$ cat src/rtl/toy_plic_lite.sv
// toy_plic_lite: two-context PLIC with per-source level gateways and a valid/ready register port
module toy_plic_lite #(
    parameter int SRC_NUM = 8,
    parameter int PRIO_W  = 3
) (
    input  logic               clk,
    input  logic               rst_n,
    input  logic [SRC_NUM-1:0] irq_src,
    input  logic               reg_req_vld,
    output logic               reg_req_rdy,
    input  logic               reg_req_wr,
    input  logic [11:0]        reg_req_addr,
    input  logic [31:0]        reg_req_wdata,
    output logic               reg_rsp_vld,
    input  logic               reg_rsp_rdy,
    output logic [31:0]        reg_rsp_rdata,
    output logic               intr_meip,
    output logic               intr_seip
);
    typedef enum logic [1:0] {IDLE, PEND, CLAIMED} gw_e;
    localparam logic [4:0] MAX_ID = 5'(SRC_NUM);

    gw_e               st    [SRC_NUM:1];
    gw_e               st_nx [SRC_NUM:1];
    logic [PRIO_W-1:0] prio  [32];
    logic [SRC_NUM:1]  en    [2];
    logic [PRIO_W-1:0] thr   [2];
    logic [4:0]        best  [2];
    logic [PRIO_W-1:0] best_p [2];
    logic [SRC_NUM:1]  pend;
    logic [9:0]        word;
    logic [4:0]        pid;
    logic [4:0]        clm_id;
    logic [4:0]        cmp_id;
    logic              acc;
    logic              wr_acc;
    logic              rd_acc;
    logic              prio_hit;
    logic [31:0]       rd_val;
    logic              unused;

    assign word        = reg_req_addr[11:2];
    assign pid         = word[4:0];
    assign reg_req_rdy = ~reg_rsp_vld;
    assign acc         = reg_req_vld && reg_req_rdy;
    assign wr_acc      = acc && reg_req_wr;
    assign rd_acc      = acc && !reg_req_wr;
    assign prio_hit    = word[9:5] == 5'd0 && pid != 5'd0 && pid <= MAX_ID;
    assign clm_id      = !rd_acc ? 5'd0 : word == 10'h081 ? best[0] : word == 10'h0C1 ? best[1] : 5'd0;
    assign cmp_id      = wr_acc && (word == 10'h081 || word == 10'h0C1) ? reg_req_wdata[4:0] : 5'd0;
    assign unused      = ^{reg_req_addr[1:0], reg_req_wdata};

    // strict '>' keeps the lowest ID on equal priorities
    always_comb begin
        for (int i = 1; i <= SRC_NUM; i++)
            pend[i] = st[i] == PEND;
        for (int c = 0; c < 2; c++) begin
            best[c]   = 5'd0;
            best_p[c] = '0;
            for (int i = 1; i <= SRC_NUM; i++)
                if (pend[i] && en[c][i] && prio[i] > thr[c] && prio[i] > best_p[c]) begin
                    best[c]   = 5'(i);
                    best_p[c] = prio[i];
                end
        end
    end

    always_comb
        for (int i = 1; i <= SRC_NUM; i++)
            st_nx[i] = st[i] == IDLE && irq_src[i-1]       ? PEND    :
                       st[i] == PEND && clm_id == 5'(i)    ? CLAIMED :
                       st[i] == CLAIMED && cmp_id == 5'(i) ? IDLE    : st[i];

    always_comb
        rd_val = prio_hit         ? 32'(prio[pid])       :
                 word == 10'h020 ? 32'({pend, 1'b0})    :
                 word == 10'h040 ? 32'({en[0], 1'b0})   :
                 word == 10'h041 ? 32'({en[1], 1'b0})   :
                 word == 10'h080 ? 32'(thr[0])          :
                 word == 10'h081 ? 32'(best[0])         :
                 word == 10'h0C0 ? 32'(thr[1])          :
                 word == 10'h0C1 ? 32'(best[1])         : 32'd0;

    always_ff @(posedge clk or negedge rst_n)
        if (!rst_n) begin
            for (int i = 1; i <= SRC_NUM; i++)
                st[i] <= IDLE;
            for (int i = 0; i < 32; i++)
                prio[i] <= '0;
            en[0]         <= '0;
            en[1]         <= '0;
            thr[0]        <= '0;
            thr[1]        <= '0;
            reg_rsp_vld   <= 1'b0;
            reg_rsp_rdata <= '0;
            intr_meip     <= 1'b0;
            intr_seip     <= 1'b0;
        end else begin
            st        <= st_nx;
            intr_meip <= best[0] != 5'd0;
            intr_seip <= best[1] != 5'd0;
            if (acc) begin
                reg_rsp_vld   <= 1'b1;
                reg_rsp_rdata <= reg_req_wr ? 32'd0 : rd_val;
            end else if (reg_rsp_rdy)
                reg_rsp_vld <= 1'b0;
            if (wr_acc && prio_hit)
                prio[pid] <= reg_req_wdata[PRIO_W-1:0];
            if (wr_acc && word == 10'h040)
                en[0] <= reg_req_wdata[SRC_NUM:1];
            if (wr_acc && word == 10'h041)
                en[1] <= reg_req_wdata[SRC_NUM:1];
            if (wr_acc && word == 10'h080)
                thr[0] <= reg_req_wdata[PRIO_W-1:0];
            if (wr_acc && word == 10'h0C0)
                thr[1] <= reg_req_wdata[PRIO_W-1:0];
        end
endmodule

$ cat config.mk
export PLATFORM = ihp-sg13g2
export DESIGN_NAME = toy_plic_lite
export DESIGN_NICKNAME = d
export VERILOG_FILES = /design/src/rtl/toy_plic_lite.sv
export SDC_FILE = /design/constraint.sdc
export NUM_CORES = 1
export LEC_CHECK = 0
export ABC_AREA = 1
export BUFFER_PORTS_ARGS = -buffer_cell sg13g2_buf_4
export CAP_MARGIN = 20
export CORE_ASPECT_RATIO = 0.7
export CORE_UTILIZATION = 50
export CTS_CLUSTER_DIAMETER = 150
export DETAILED_ROUTE_END_ITERATION = 8
export GPL_TIMING_DRIVEN = 1
export PLACE_DENSITY_LB_ADDON = 0.1
export SETUP_SLACK_MARGIN = 0.3
export SKIP_CTS_REPAIR_TIMING = 1
export SYNTH_ARGS = -nofsm -noshare
export SYNTH_HDL_FRONTEND = slang
export SYNTH_SLANG_ARGS = --single-unit
$ cat constraint.sdc
create_clock -name clk -period 2.9 [get_ports clk]
set_clock_uncertainty 0.2 [all_clocks]
set_input_delay 0.58 -clock clk [delete_from_list [all_inputs] [get_ports clk]]
set_output_delay 0.58 -clock clk [all_outputs]
set_load 0.005 [all_outputs]
; ---- Word level (Yosys, flattened, before mapping)
; Index checks and enable logic that the tools add are counted.
[totals]
regBits = 169
output_inout_bits = 36
elab_cells = 305
[classes]
n_lt_le_gt_ge = 34
n_eq_ne = 39
muxes = 75
bitwise = 2
n_reduce_logical = 107
[ops]
columns = op, n
row1 = 5-bit 2-to-1 mux, 21
row2 = 96-bit bitwise mux, 1
row3 = 3-bit > comparator, 30
row4 = 1-bit logical AND, 84
row5 = 3-bit 2-to-1 mux, 17
row6 = 2-bit 2-to-1 mux, 25
row7 = 9-bit 2-to-1 mux, 5
row8 = "10-bit by 8-bit equality test with 1-bit output, second input constant", 4
row9 = "5-bit by 3-bit equality test with 1-bit output, second input constant", 8
row10 = 3-bit nonzero test, 8
row11 = "10-bit by 7-bit equality test with 1-bit output, second input constant", 2
row12 = "5-bit by 2-bit equality test with 1-bit output, second input constant", 4
row13 = "2-bit by 1-bit equality test with 1-bit output, second input constant", 8
row14 = "2-bit equality test, second input constant", 8
row15 = 2-bit zero test, 8
row16 = 3-bit binary-select mux with 5-bit select, 1
row17 = 3-bit demux with 5-bit select, 1
row18 = 5-bit nonzero test, 3
row19 = "10-bit by 6-bit equality test with 1-bit output, second input constant", 1
row20 = "5-bit by 1-bit equality test with 1-bit output, second input constant", 2
row21 = "5-bit by 4-bit equality test with 1-bit output, second input constant", 2
row22 = "6-bit >= comparator, second input constant", 1
row23 = "6-bit by 1-bit less-than comparator with 1-bit output, second input constant", 1
row24 = 5-bit NOT with 6-bit output, 1
row25 = other kinds (8), 11

; ---- Logic depth before layout (Yosys ltp)
; Gate-level depths: netlist (run 1).
[logic_depth]
ltp_word = 35
mapped_depth = 50
mapped_depth_nobuf = 49

; ---- Least setup slack after synthesis (run 1)
; No wires, ideal clock.
[synth_path]
path_type = register to register
startpoint = register thr[2] in the netlist's numbering
endpoint = register st[2] in the netlist's numbering
arrival_time_ps = 2891
required_ps = 2582
setup_slack_ps = -308
stages_incl_launch_ff = 46
synth_period_minus_slack_ps = 3208
path_cell_list = dfrbpq_1 -> buf_4 -> nand2_2 -> nand3_1 -> nor3_1 -> nor2_1 -> nand2_1 -> nand2_2 -> nand3_1 -> nand2_2 -> nor2b_1 -> nand2_1 -> nand2_2 -> nand2_2 -> nand2_2 -> nand2_2 -> nor2b_2 -> nand2_2 -> [... 10 more ...] -> nor2b_2 -> nand2_2 -> nand2_2 -> nand2_2 -> nand2_2 -> nand2_2 -> nor2_2 -> nand2_1 -> nand2_2 -> nand2_2 -> nand2_2 -> nand3_1 -> nand3_1 -> nand2_2 -> a21oi_2 -> nand2_2 -> nand2_2 -> nand2_2
[synth_via]
elab_chain_len = 32
word_cells_on_any_way = 54
cone_classes = 15 x order compare / 1 x eq/ne / 20 x mux / 18 x reduce/logical
[synth_lines]
columns = element, line
row1 = "start, declared", 27  ; logic [PRIO_W-1:0] thr [2];
row2 = 3-bit > comparator, 61  ; if (pend[i] && en[c][i] && prio[i] > thr[c] && prio[i] > best_p[c]) begin
row3 = 1-bit logical AND (2 in series), 61
row4 = 3-bit 2-to-1 mux, 61
row5 = 3-bit > comparator, 61
row6 = 1-bit logical AND, 61
row7 = 3-bit 2-to-1 mux, 61
row8 = 3-bit > comparator, 61
row9 = 1-bit logical AND, 61
row10 = [... 13 more ...], n/a
row11 = 3-bit > comparator, 61
row12 = 1-bit logical AND, 61
row13 = 5-bit 2-to-1 mux *, 61
row14 = 5-bit 2-to-1 mux * (3 in series), 49  ; assign clm_id = !rd_acc ? 5'd0 : word == 10'h081 ? best[0] : word == 10'h0C1 ? best[1] : 5'd0;
row15 = 5-bit by 2-bit equality test with 1-bit output *, 71  ; st[i] == PEND && clm_id == 5'(i) ? CLAIMED :
row16 = 1-bit logical AND *, 71
row17 = 2-bit 2-to-1 mux, 71
row18 = 2-bit 2-to-1 mux, 70  ; st_nx[i] = st[i] == IDLE && irq_src[i-1] ? PEND :
row19 = "end signal, assigned", 99  ; st <= st_nx;
row20 = "end, declared", 23  ; gw_e st [SRC_NUM:1];
; Mark *: on every way between the ends. The rest lies on a longest branch, timed or not.
; A chain may end at the register's enable or synchronous reset.

; ---- Worst setup path in the final report (run 1)
[layout_path]
startpoint = register st[0] in the netlist's numbering
endpoint = register st[8] in the netlist's numbering
[layout_via]
elab_chain_len = 33
word_cells_on_any_way = 73
cone_classes = 14 x order compare / 2 x eq/ne / 35 x mux / 22 x reduce/logical
[layout_lines]
columns = element, line
row1 = 2-bit by 1-bit equality test with 1-bit output *, 56  ; pend[i] = st[i] == PEND;
row2 = 1-bit logical AND (3 in series), 61
row3 = 3-bit 2-to-1 mux, 61
row4 = 3-bit > comparator, 61
row5 = 1-bit logical AND, 61
row6 = 3-bit 2-to-1 mux, 61
row7 = 3-bit > comparator, 61
row8 = 1-bit logical AND, 61
row9 = [... 14 more ...], n/a
row10 = 1-bit logical AND, 61
row11 = 5-bit 2-to-1 mux, 61
row12 = 5-bit 2-to-1 mux, 49
row13 = 5-bit 2-to-1 mux * (2 in series), 49
row14 = 5-bit by 3-bit equality test with 1-bit output *, 71
row15 = 1-bit logical AND *, 71
row16 = 2-bit 2-to-1 mux, 71
row17 = 2-bit 2-to-1 mux, 70
; Marked as above.

==> flow_summary_export.csv, run 1 <==
group,metric,value,unit
power,seqPwrFrac,50.6,%
placed_design,port_buffers,44,
floorplan,tapCellCount,0,
floorplan,io_pins,93,
timing,drv_fanout,1,
global_route,grt_usage,11.30,%
detailed_routing,drc_errors,0,
worst_setup_path,worstSetupEndpointType,"flip-flop",
status,outcome,"finished, violations left",
timing,max_freq,0.2600,GHz
cts,clock_path_buffers,2,
floorplan,die_w,207.6,um
timing,slew_violations,0,
timing,final.setup.tns,-17.62,ns
worst_setup_path,cpMostUsedCell,"buf_1",
cts,clock_sinks,74,
logic_synthesis,synth.avg_cell_area,11.91,um2
logic_synthesis,synth.area.top_cells,"dfrbpq_1, nand2_1, nand2_2, o21ai_1, nor2_1",
power,leakage,493.2,nW
global_route,grt_pass1_wl,41620,um
timing,setup_viol,22,
timing,timing.final.ws_setup,-0.9455,ns
power,p_int,2.289,mW
worst_setup_path,cp_max_fo,3,
timing,slew_headroom,78.79,%
logic_synthesis,seq_area_frac_synth,34.79,%
detailed_routing,wl_metal3,13250,um
cts,clock_latency,0.29,ns
power,irDropWorstVdd,4.401,mV
timing,rsz0062_at_grt,"true",
finish,n_antenna_cell,0,
worst_setup_path,critical_path_buf_inv_count,23,
job,maxCapViolations,0,
logic_synthesis,ys_types,30,
logic_synthesis,ys_ff_latch,74,
power,powerDensity,204.9,mW/mm2
logic_synthesis,synth_area_leader_cell,"dfrbpq_1",
logic_synthesis,synth_top_area_share,34.79,%
floorplan,initial_utilization,51.76,%
cts,htreeDepth,4,
global_route,grt_pass1_vias,6330,
detailed_routing,wl_metal4,1215,um
floorplan,die_y,155.8,um
worst_setup_path,cpPeakStageDelay,0.19,ns
status,violations,"max-fanout violations, negative setup slack",
global_route,grt_max_degree,17,
worst_setup_path,cp_slowest_cell,"dfrbpq_1",
timing,period_needed,3.845,ns
finish,drive_above_1_share,19.98,%
finish,n_fill_cell,1091,
global_route,antenna_found_initial,0,
detailed_routing,drtIter0Drc,435,
worst_setup_path,cp_top_family,"simple AND/OR/NAND/NOR gates",
detailed_routing,viasPerCell,5.923,
detailed_routing,drt-metal2-wl,13600,um
cts,numCtsBuffers,17,
power,swShare,16.40,%
finish,final_nets,1170,
logic_synthesis,yosys_warnings,1,
power,switchingPower,449.2,uW
worst_setup_path,crit_cells,46,
power,clkPwrFrac,45.1,%
floorplan,die_area,0.03234,mm2
placed_design,dp_slack,-0.7634,ns
hold_path,hold_path_depth,2,
timing,period_share,132.6,%
detailed_routing,first_pass_iters,4,
worst_setup_path,cp.arrival,3.82,ns
power,comb_power_share,4.3,%
timing,finalHoldViolCount,0,
timing,tightest_slew,0.5319,ns
placed_design,dpl.hpwl,22630,um
hold_path,min_path_type,"flip-flop to flip-flop",
floorplan,core,0.02014,mm2
placed_design,gp_congestion,0.5211,
cts,cts-root-buf,"buf_8",
floorplan,core.rowCount,31,
worst_setup_path,start_kind,"flip-flop",
cts,cts.clk_slew.worst_paths,0.03,ns
finish,utilization,66.39,%
worst_setup_path,worstSetupPathType,"flip-flop to flip-flop",
detailed_routing,ant_nets,0,
worst_setup_path,worstPathRequired,2.87,ns
detailed_routing,wl,28110,um
detailed_routing,vias,6669,
logic_synthesis,syn_area,0.01042,mm2
global_route,grt_overflow,0,
logic_synthesis,synth_cells,875,
worst_setup_path,r2r.worst_path.cells,46,
cts,tritoncts,"done",
finish,area_delta_synth_final,28.27,%
detailed_routing,wl_per_cell,24.96,um
## synthesized netlist by cell type (all sizes together)
cell and number:
dfrbpq 74, a21o 6, a221oi 8, o21ai 72
nor4 6, inv 90, nor2b 15, nor2 96
nor3 17, nand2 271, buf 53, nand3b 7
and2 6, a21oi 38, nand2b 7, a22oi 32
nand3 67, nand4 9, tielo 1
## per-layer routing
layer   GRT usage, %  share of wire (%)  vias up
Metal1             -                  -     3373
Metal4        0.2905                4.3        6
Metal5             0               0.15        -
Metal3         19.52                 47      214
Metal2         25.98                 48     3076
## metrics by stage
| stage | hold WS, ns | power, mW | instance area, um2 | instances |
|---|---|---|---|---|
| global placement | 0.07625 | 1.506 | 12020 | 1055 |
| finish | 0.08820 | 2.739 | 13370 | 1126 |
| detailed placement | 0.08163 | 1.510 | 12020 | 1055 |
| global route | 0.1014 | 2.805 | 13370 | 1126 |
| CTS | 0.08872 | 2.744 | 12870 | 1087 |
| floorplan | 0.06565 | 1.445 | 10590 | 897 |
## path summary, 6_finish.rpt
| check | startpoint | to | slack [ns] |
|---|---|---|---|
| hold reg to reg | st[10] | st[10] | 0.09 |
| min in group asynchronous | rst_n | en[15] | 0.30 |
| setup reg to reg | st[0] | st[8] | -0.95 |
| setup / recovery | st[0] | st[8] | -0.95 |
| max in group asynchronous | rst_n | prio[79] | 1.47 |
| hold / removal | st[10] | st[10] | 0.09 |
## flip-flops by register name, indices dropped and copies added (netlist names)
| signal | flops |
|---|---|
| st | 16 |
| reg_rsp_vld | 1 |
| intr_meip | 1 |
| intr_seip | 1 |
| thr | 6 |
| en | 16 |
| prio | 24 |
| reg_rsp_rdata | 9 |
## placed cells by master (no fill, tap or decap)
cell type / synthesis / final
a21o_1: 6 / 6
a21oi_1: 34 / 26
a21oi_2: 4 / 12
a221oi_1: 8 / 8
a22oi_1: 32 / 32
and2_1: 6 / 6
buf_1: 45 / 203
buf_16: 0 / 16
buf_2: 3 / 10
buf_4: 3 / 46
buf_8: 2 / 1
dfrbpq_1: 74 / 73
dfrbpq_2: 0 / 1
inv_1: 82 / 87
inv_2: 7 / 7
inv_4: 0 / 1
inv_8: 1 / 1
nand2_1: 203 / 181
nand2_2: 68 / 90
nand2b_1: 5 / 5
nand2b_2: 2 / 2
nand3_1: 67 / 67
nand3b_1: 7 / 7
nand4_1: 9 / 9
nor2_1: 87 / 74
nor2_2: 9 / 22
nor2b_1: 10 / 7
nor2b_2: 5 / 8
nor3_1: 13 / 9
nor3_2: 4 / 8
nor4_1: 6 / 6
o21ai_1: 72 / 72
tielo: 1 / 23
## layout make-up
type	instances	area, um2	area share (%)
clock buffers	26	814.7	6.094
clock inverters	6	32.66	0.2443
inverters	90	520.7	3.895
multi-input cells	657	6040	45.18
flip-flops and latches	74	3627	27.13
tie cells	23	166.9	1.249
repair buffers	250	2166	16.21
## kinds of logic (layout without fill, tap and decap cells)
logic type,count (synthesis),after routing,share of synthesized area (%)
and+or+nand+nor,501,501,40.97
AOI/OAI and AO/OA,156,156,14.96
buffers and inverters,143,372,9.211
DFF,74,74,34.79
other,1,23,0.06965
## power by group through the flow
stage	clock network, mW	logic, mW	registers (mW)
floorplan	0	0.0484	1.40
global placement	0	0.109	1.40
detailed placement	0	0.112	1.40
CTS	1.25	0.113	1.38
global route	1.29	0.128	1.39
finish	1.24	0.118	1.39
## worst min-delay path: cells and delay by family, from the launching register on
kind / cells / cell delay (ns)
simple gates: 2 / 0.08
flops: 1 / 0.18
Note: power is estimated with default switching activity, not from simulation.
==> run 2, diff against run 1 <==
- CORE_UTILIZATION: 50 -> 40
- clock period: 2.9 -> 4.2 ns (I/O delays scaled with it)
==> run 2 against run 1 <==
Global-route usage decreased by 1.9 points. The flow finishes with violations (max-fanout violations). Largest power group unchanged. Clock power decreased by 33%. Combinational power decreased by 33%.
==> flow_summary_export.csv, run 2 (synthesis gave the netlist of run 1 again) <==
group,metric,value,unit
timing,finalHoldViolCount,0,
detailed_routing,first_pass_iters,5,
global_route,grt_usage,9.443,%
worst_setup_path,worstPathRequired,4.18,ns
timing,max_freq,0.2583,GHz
detailed_routing,wl,27490,um
global_route,grt_overflow,0,
global_route,antenna_found_initial,0,
power,powerDensity,152.7,mW/mm2
detailed_routing,drt-metal2-wl,12430,um
detailed_routing,ant_nets,0,
timing,period_share,92.17,%
detailed_routing,wl_metal3,14000,um
worst_setup_path,worstSetupEndpointType,"flip-flop",
finish,seq_area,0.003636,mm2
finish,top_regs,"prio (24), en (16), st (16)",
timing,slew_headroom,79.80,%
finish,layout_common_cells,"nand2_1, inv_1, nor2_1",
finish,largest_reg_flops,24,
power,leakage,885.8,nW
cts,cts-root-buf,"buf_8",
status,violations,"max-fanout violations",
placed_design,dp_slack,0.2438,ns
timing,final.setup.tns,0,ns
placed_design,dpl.hpwl,22550,um
finish,multi_input_area,0.005913,mm2
timing,period_needed,3.871,ns
worst_setup_path,cpMostUsedCell,"nand2_2",
placed_design,gp_congestion,0.5552,
finish,n_antenna_cell,0,
hold_path,min_path_type,"flip-flop to flip-flop",
finish,utilization,47.92,%
floorplan,die_area,0.03876,mm2
global_route,grt_max_degree,17,
finish,drive_above_1_share,19.86,%
detailed_routing,wl_metal4,1058,um
finish,fin_cells,982,
placed_design,port_buffers,44,
finish,area_delta_synth_final,17.08,%
cts,clock_latency,0.29,ns
worst_setup_path,cp.arrival,3.85,ns
placed_design,place_inst,923,
cts,numCtsBuffers,17,
floorplan,io_pins,93,
timing,tightest_slew,0.5066,ns
worst_setup_path,cp_max_fo,5,
placed_design,dpl_cell_area,0.01103,mm2
finish,n_fill_cell,1579,
timing,rsz0062_at_grt,"true",
finish,final_nets,1035,
timing,drv_fanout,1,
floorplan,die_w,227.9,um
global_route,grt_pass1_wl,41670,um
floorplan,core.rowCount,35,
power,irDropWorstVdd,1.597,mV
cts,clock_path_buffers,2,
global_route,metal4_usage,0.1028,%
floorplan,initial_utilization,40.93,%
floorplan,tapCellCount,0,
global_route,use_metal2,20.06,%
detailed_routing,drc_errors,0,
cts,htreeDepth,4,
finish,fin_area,0.01220,mm2
power,power.total,1.863,mW
global_route,gr-usage-metal3,17.74,%
cts,tritoncts,"done",
floorplan,core,0.02547,mm2
detailed_routing,vias,6091,
floorplan,die_y,170.1,um
finish,final_common_cell,"nand2_1",
timing,setup_viol,0,
finish,regMostFlops,"prio",
detailed_routing,viasPerCell,6.203,
detailed_routing,wl_per_cell,27.99,um
worst_setup_path,cpPeakStageDelay,0.20,ns
worst_setup_path,cp_slowest_cell,"dfrbpq_2",
timing,slew_violations,0,
timing,hold_ws,0.08733,ns
cts,cts.clk_slew.worst_paths,0.03,ns
global_route,grt_pass1_vias,6085,
global_route,busiest_layer,"Metal2",
job,maxCapViolations,0,
cts,clock_sinks,74,
status,outcome,"finished, violations left",
worst_setup_path,start_kind,"flip-flop",
timing,timing.final.ws_setup,0.3288,ns
worst_setup_path,worstSetupPathType,"flip-flop to flip-flop",
detailed_routing,drtIter0Drc,308,
run 2: changes by cell type in the layout (fill, tap and decap cells not counted), sizes merged:
cell	previous run	this run
buf	276	132
run 2: where the power goes:
part	internal, mW	switching (mW)
Clock	0.573	0.252
Sequential	0.954	0.00392
Combinational	0.0282	0.0506
Total	1.56	0.307
run 2: layout make-up:
type                    count  area share [%]
repair buffers            115           9.636
tie cells                  23           1.368
multi-input cells         657           48.46
clock inverters             6          0.2677
inverters                  90           4.327
flip-flops and latches     74           29.80
clock buffers              17           6.141
run 2: final timing paths:
path | startpoint | endpoint | slack (ns) | cells after the start
setup / recovery | st[0] | st[2] | 0.33 | 46
hold / removal | st[6] | st[6] | 0.09 | 2
setup reg to reg | st[0] | st[2] | 0.33 | 46
hold reg to reg | st[6] | st[6] | 0.09 | 2
max in group asynchronous | rst_n | prio[78] | 2.25 | 5
min in group asynchronous | rst_n | st[0] | 0.74 | 2
run 2: worst max-delay path: cells and delay by family (launching register included):
kind | cells | cell delay [ns]
AOI/OAI and AO/OA | 1 | 0.14
buffers and inverters | 4 | 0.31
DFF | 1 | 0.20
and+or+nand+nor | 41 | 2.88
run 2: routing by layer:
metal / up-vias / part of all wire (%)
Metal2: 2837 / 45
Metal3: 170 / 51
Metal4: 2 / 3.8
Metal1: 3082 / -
Metal5: - / 0.015
==> run 3, diff against run 2 <==
- ABC_AREA: 1 -> unset
- CORE_UTILIZATION: 40 -> 57
==> run 3 against run 2 <==
The flow still finishes with violations (max-fanout violations). Synthesized area rose by 20%. Die area decreased by 13%. Non-clock buffer count shrank 2. Critical path type unchanged. Critical endpoint is now reg_rsp_rdata[0].
==> flow_summary_export.csv, run 3 <==
group,metric,value,unit
status,outcome,"finished, violations left",
status,violations,"max-fanout violations",
detailed_routing,vias,7558,
detailed_routing,viasPerCell,7.410,
floorplan,core.rowCount,32,
worst_setup_path,worstPathRequired,4.18,ns
timing,slew_headroom,64.84,%
detailed_routing,wl,32450,um
floorplan,core,0.02137,mm2
logic_synthesis,synth_ff_type,"dfrbpq_1",
timing,finalHoldViolCount,0,
worst_setup_path,worstSetupPathType,"flip-flop to flip-flop",
worst_setup_path,regToRegSetupSlack,0.44,ns
detailed_routing,drtIter0Drc,659,
floorplan,die_area,0.03375,mm2
logic_synthesis,seq_area_frac_synth,28.93,%
cts,clock_latency,0.29,ns
finish,utilization,64.14,%
finish,final_common_cell,"nand2_1",
power,swShare,16.18,%
global_route,grt_pass1_wl,50310,um
logic_synthesis,synth_cells,959,
placed_design,dpl.hpwl,26550,um
floorplan,die_w,212.2,um
worst_setup_path,cpPeakStageDelay,0.39,ns
timing,rsz0062_at_grt,"false",
finish,layout_common_cells,"nand2_1, o21ai_1, dfrbpq_1",
global_route,grt_usage,12.81,%
floorplan,initial_utilization,58.64,%
cts,numCtsBuffers,17,
timing,period_needed,3.761,ns
finish,n_antenna_cell,0,
power,switchingPower,298.8,uW
global_route,grt_pass1_vias,7309,
timing,max_freq,0.2659,GHz
cts,cts-root-buf,"buf_8",
power,power.total,1.846,mW
timing,drv_fanout,1,
detailed_routing,first_pass_iters,5,
logic_synthesis,ys_ff_latch,74,
logic_synthesis,synth.area.top_cells,"dfrbpq_1, mux2_1, o21ai_1, nand2_1, a21oi_1",
cts,clock_path_buffers,2,
placed_design,gp_congestion,0.5446,
power,seqPwrFrac,51.1,%
global_route,antenna_found_initial,0,
global_route,grt_max_degree,17,
finish,regMostFlops,"prio",
logic_synthesis,syn_area,0.01253,mm2
logic_synthesis,synth_top_area_share,28.93,%
worst_setup_path,crit_chain,"inv_1 > a22oi_1 > a221oi_1 > a21o_1 > nand4_1 > a22oi_1 > buf_2 > o21ai_1 > a221oi_1 > or2_1 > a22oi_1 > o21ai_1 > a21oi_1 > a21oi_1 > o21ai_1 > a21o_1",
placed_design,dpl_cell_area,0.01285,mm2
worst_setup_path,cp_slowest_cell,"a221oi_1",
logic_synthesis,synth.avg_cell_area,13.07,um2
hold_path,min_path_type,"flip-flop to flip-flop",
finish,fin_area,0.01370,mm2
placed_design,port_buffers,44,
floorplan,tapCellCount,0,
logic_synthesis,synth_area_leader_cell,"dfrbpq_1",
finish,drive_above_1_share,8.333,%
timing,slew_violations,0,
worst_setup_path,cp_max_fo,7,
cts,cts.clk_slew.worst_paths,0.03,ns
detailed_routing,ant_nets,0,
power,leakage,560.4,nW
floorplan,die_y,159.1,um
logic_synthesis,ys_types,39,
cts,htreeDepth,4,
job,maxCapViolations,0,
finish,largest_reg_flops,24,
timing,final.setup.tns,0,ns
worst_setup_path,cp.arrival,3.74,ns
cts,clock_sinks,74,
finish,area_delta_synth_final,9.369,%
floorplan,io_pins,93,
detailed_routing,drc_errors,0,
detailed_routing,wl_per_cell,31.81,um
global_route,grt_overflow,0,
logic_synthesis,yosys_warnings,1,
timing,hold_ws,0.09260,ns
timing,period_share,89.54,%
worst_setup_path,start_kind,"flip-flop",
timing,setup_viol,0,
power,clkPwrFrac,44.4,%
timing,tightest_slew,0.8817,ns
power,irDropWorstVdd,4.814,mV
logic_synthesis,synth_common_cells,"nand2_1, o21ai_1, dfrbpq_1",
finish,top_regs,"prio (24), en (16), st (16)",
cts,tritoncts,"done",
worst_setup_path,worstSetupEndpointType,"flip-flop",
power,comb_power_share,4.5,%
logic_synthesis,synth.most_common_cell,"nand2_1",
finish,final_nets,1073,
power,p_int,1.547,mW
power,powerDensity,134.7,mW/mm2
run 3: cell count changes after synthesis, moves of 34 or more:
cell	change
nand2_2	-67
inv_1	-34
mux2_1	+47
a21o_1	+44
a21oi_1	+38
nand2_1	-101
run 3: cell families after synthesis:
group                  count (synthesis)  share of synthesized area (%)
DFF                                   74                          28.93
and+or+nand+nor                      405                          29.56
other                                  1                        0.05793
buffers and inverters                146                          9.428
muxes                                 50                          7.719
AOI/OAI and AO/OA                    283                          24.30
run 3: final timing paths:
path | from | endpoint | cells past startpoint
worst max-delay path | thr[1] | reg_rsp_rdata[0] | 16
worst min-delay path | st[10] | st[10] | 2
worst max register to register | thr[1] | reg_rsp_rdata[0] | 16
worst min register to register | st[10] | st[10] | 2
max in group asynchronous | rst_n | en[13] | 5
min in group asynchronous | rst_n | thr[0] | 1
run 3: power groups by stage:
stage / logic [mW] / registers [mW] / clock network (mW)
after global routing: 0.0910 / 0.943 / 0.859
after floorplan: 0.0401 / 0.950 / 0
after global placement: 0.0780 / 0.951 / 0
after CTS: 0.0813 / 0.943 / 0.827
final: 0.0837 / 0.943 / 0.820
after detailed placement: 0.0804 / 0.951 / 0
run 3: critical path, delay by kind of cell, from the launching register on:
| kind | cells | cell delay [ns] |
|---|---|---|
| buffers and inverters | 2 | 0.32 |
| DFF | 1 | 0.27 |
| and+or+nand+nor | 2 | 0.32 |
| AOI/OAI and AO/OA | 12 | 2.52 |
run 3: through the flow:
step | std cells | worst slack (ns)
after floorplan | 981 | 1.341
after global placement | 988 | 0.5949
after detailed placement | 988 | 0.4520
after CTS | 1011 | 0.4389
after global routing | 1020 | 0.3011
final | 1020 | 0.4393
run 3: layout make-up:
class                      count  area, um2
tie                           23      166.9
inverter                      49      268.5
clock buffer                  17      749.3
sequential                    74       3625
fill                        1076       7662
timing repair buffer         113       1145
multi-input combinational    738       7717
clock inverter                 6      32.66
run 3: layer usage:
layer   share of wire (%)  vias up  wire length (um)  global-route usage, %
Metal5               0.47        -               151                      0
Metal4                6.0       25              1959                 0.2601
Metal3                 49      405             16020                  22.84
Metal2                 44     3575             14320                  28.64
Metal1                  -     3553                 -                      -
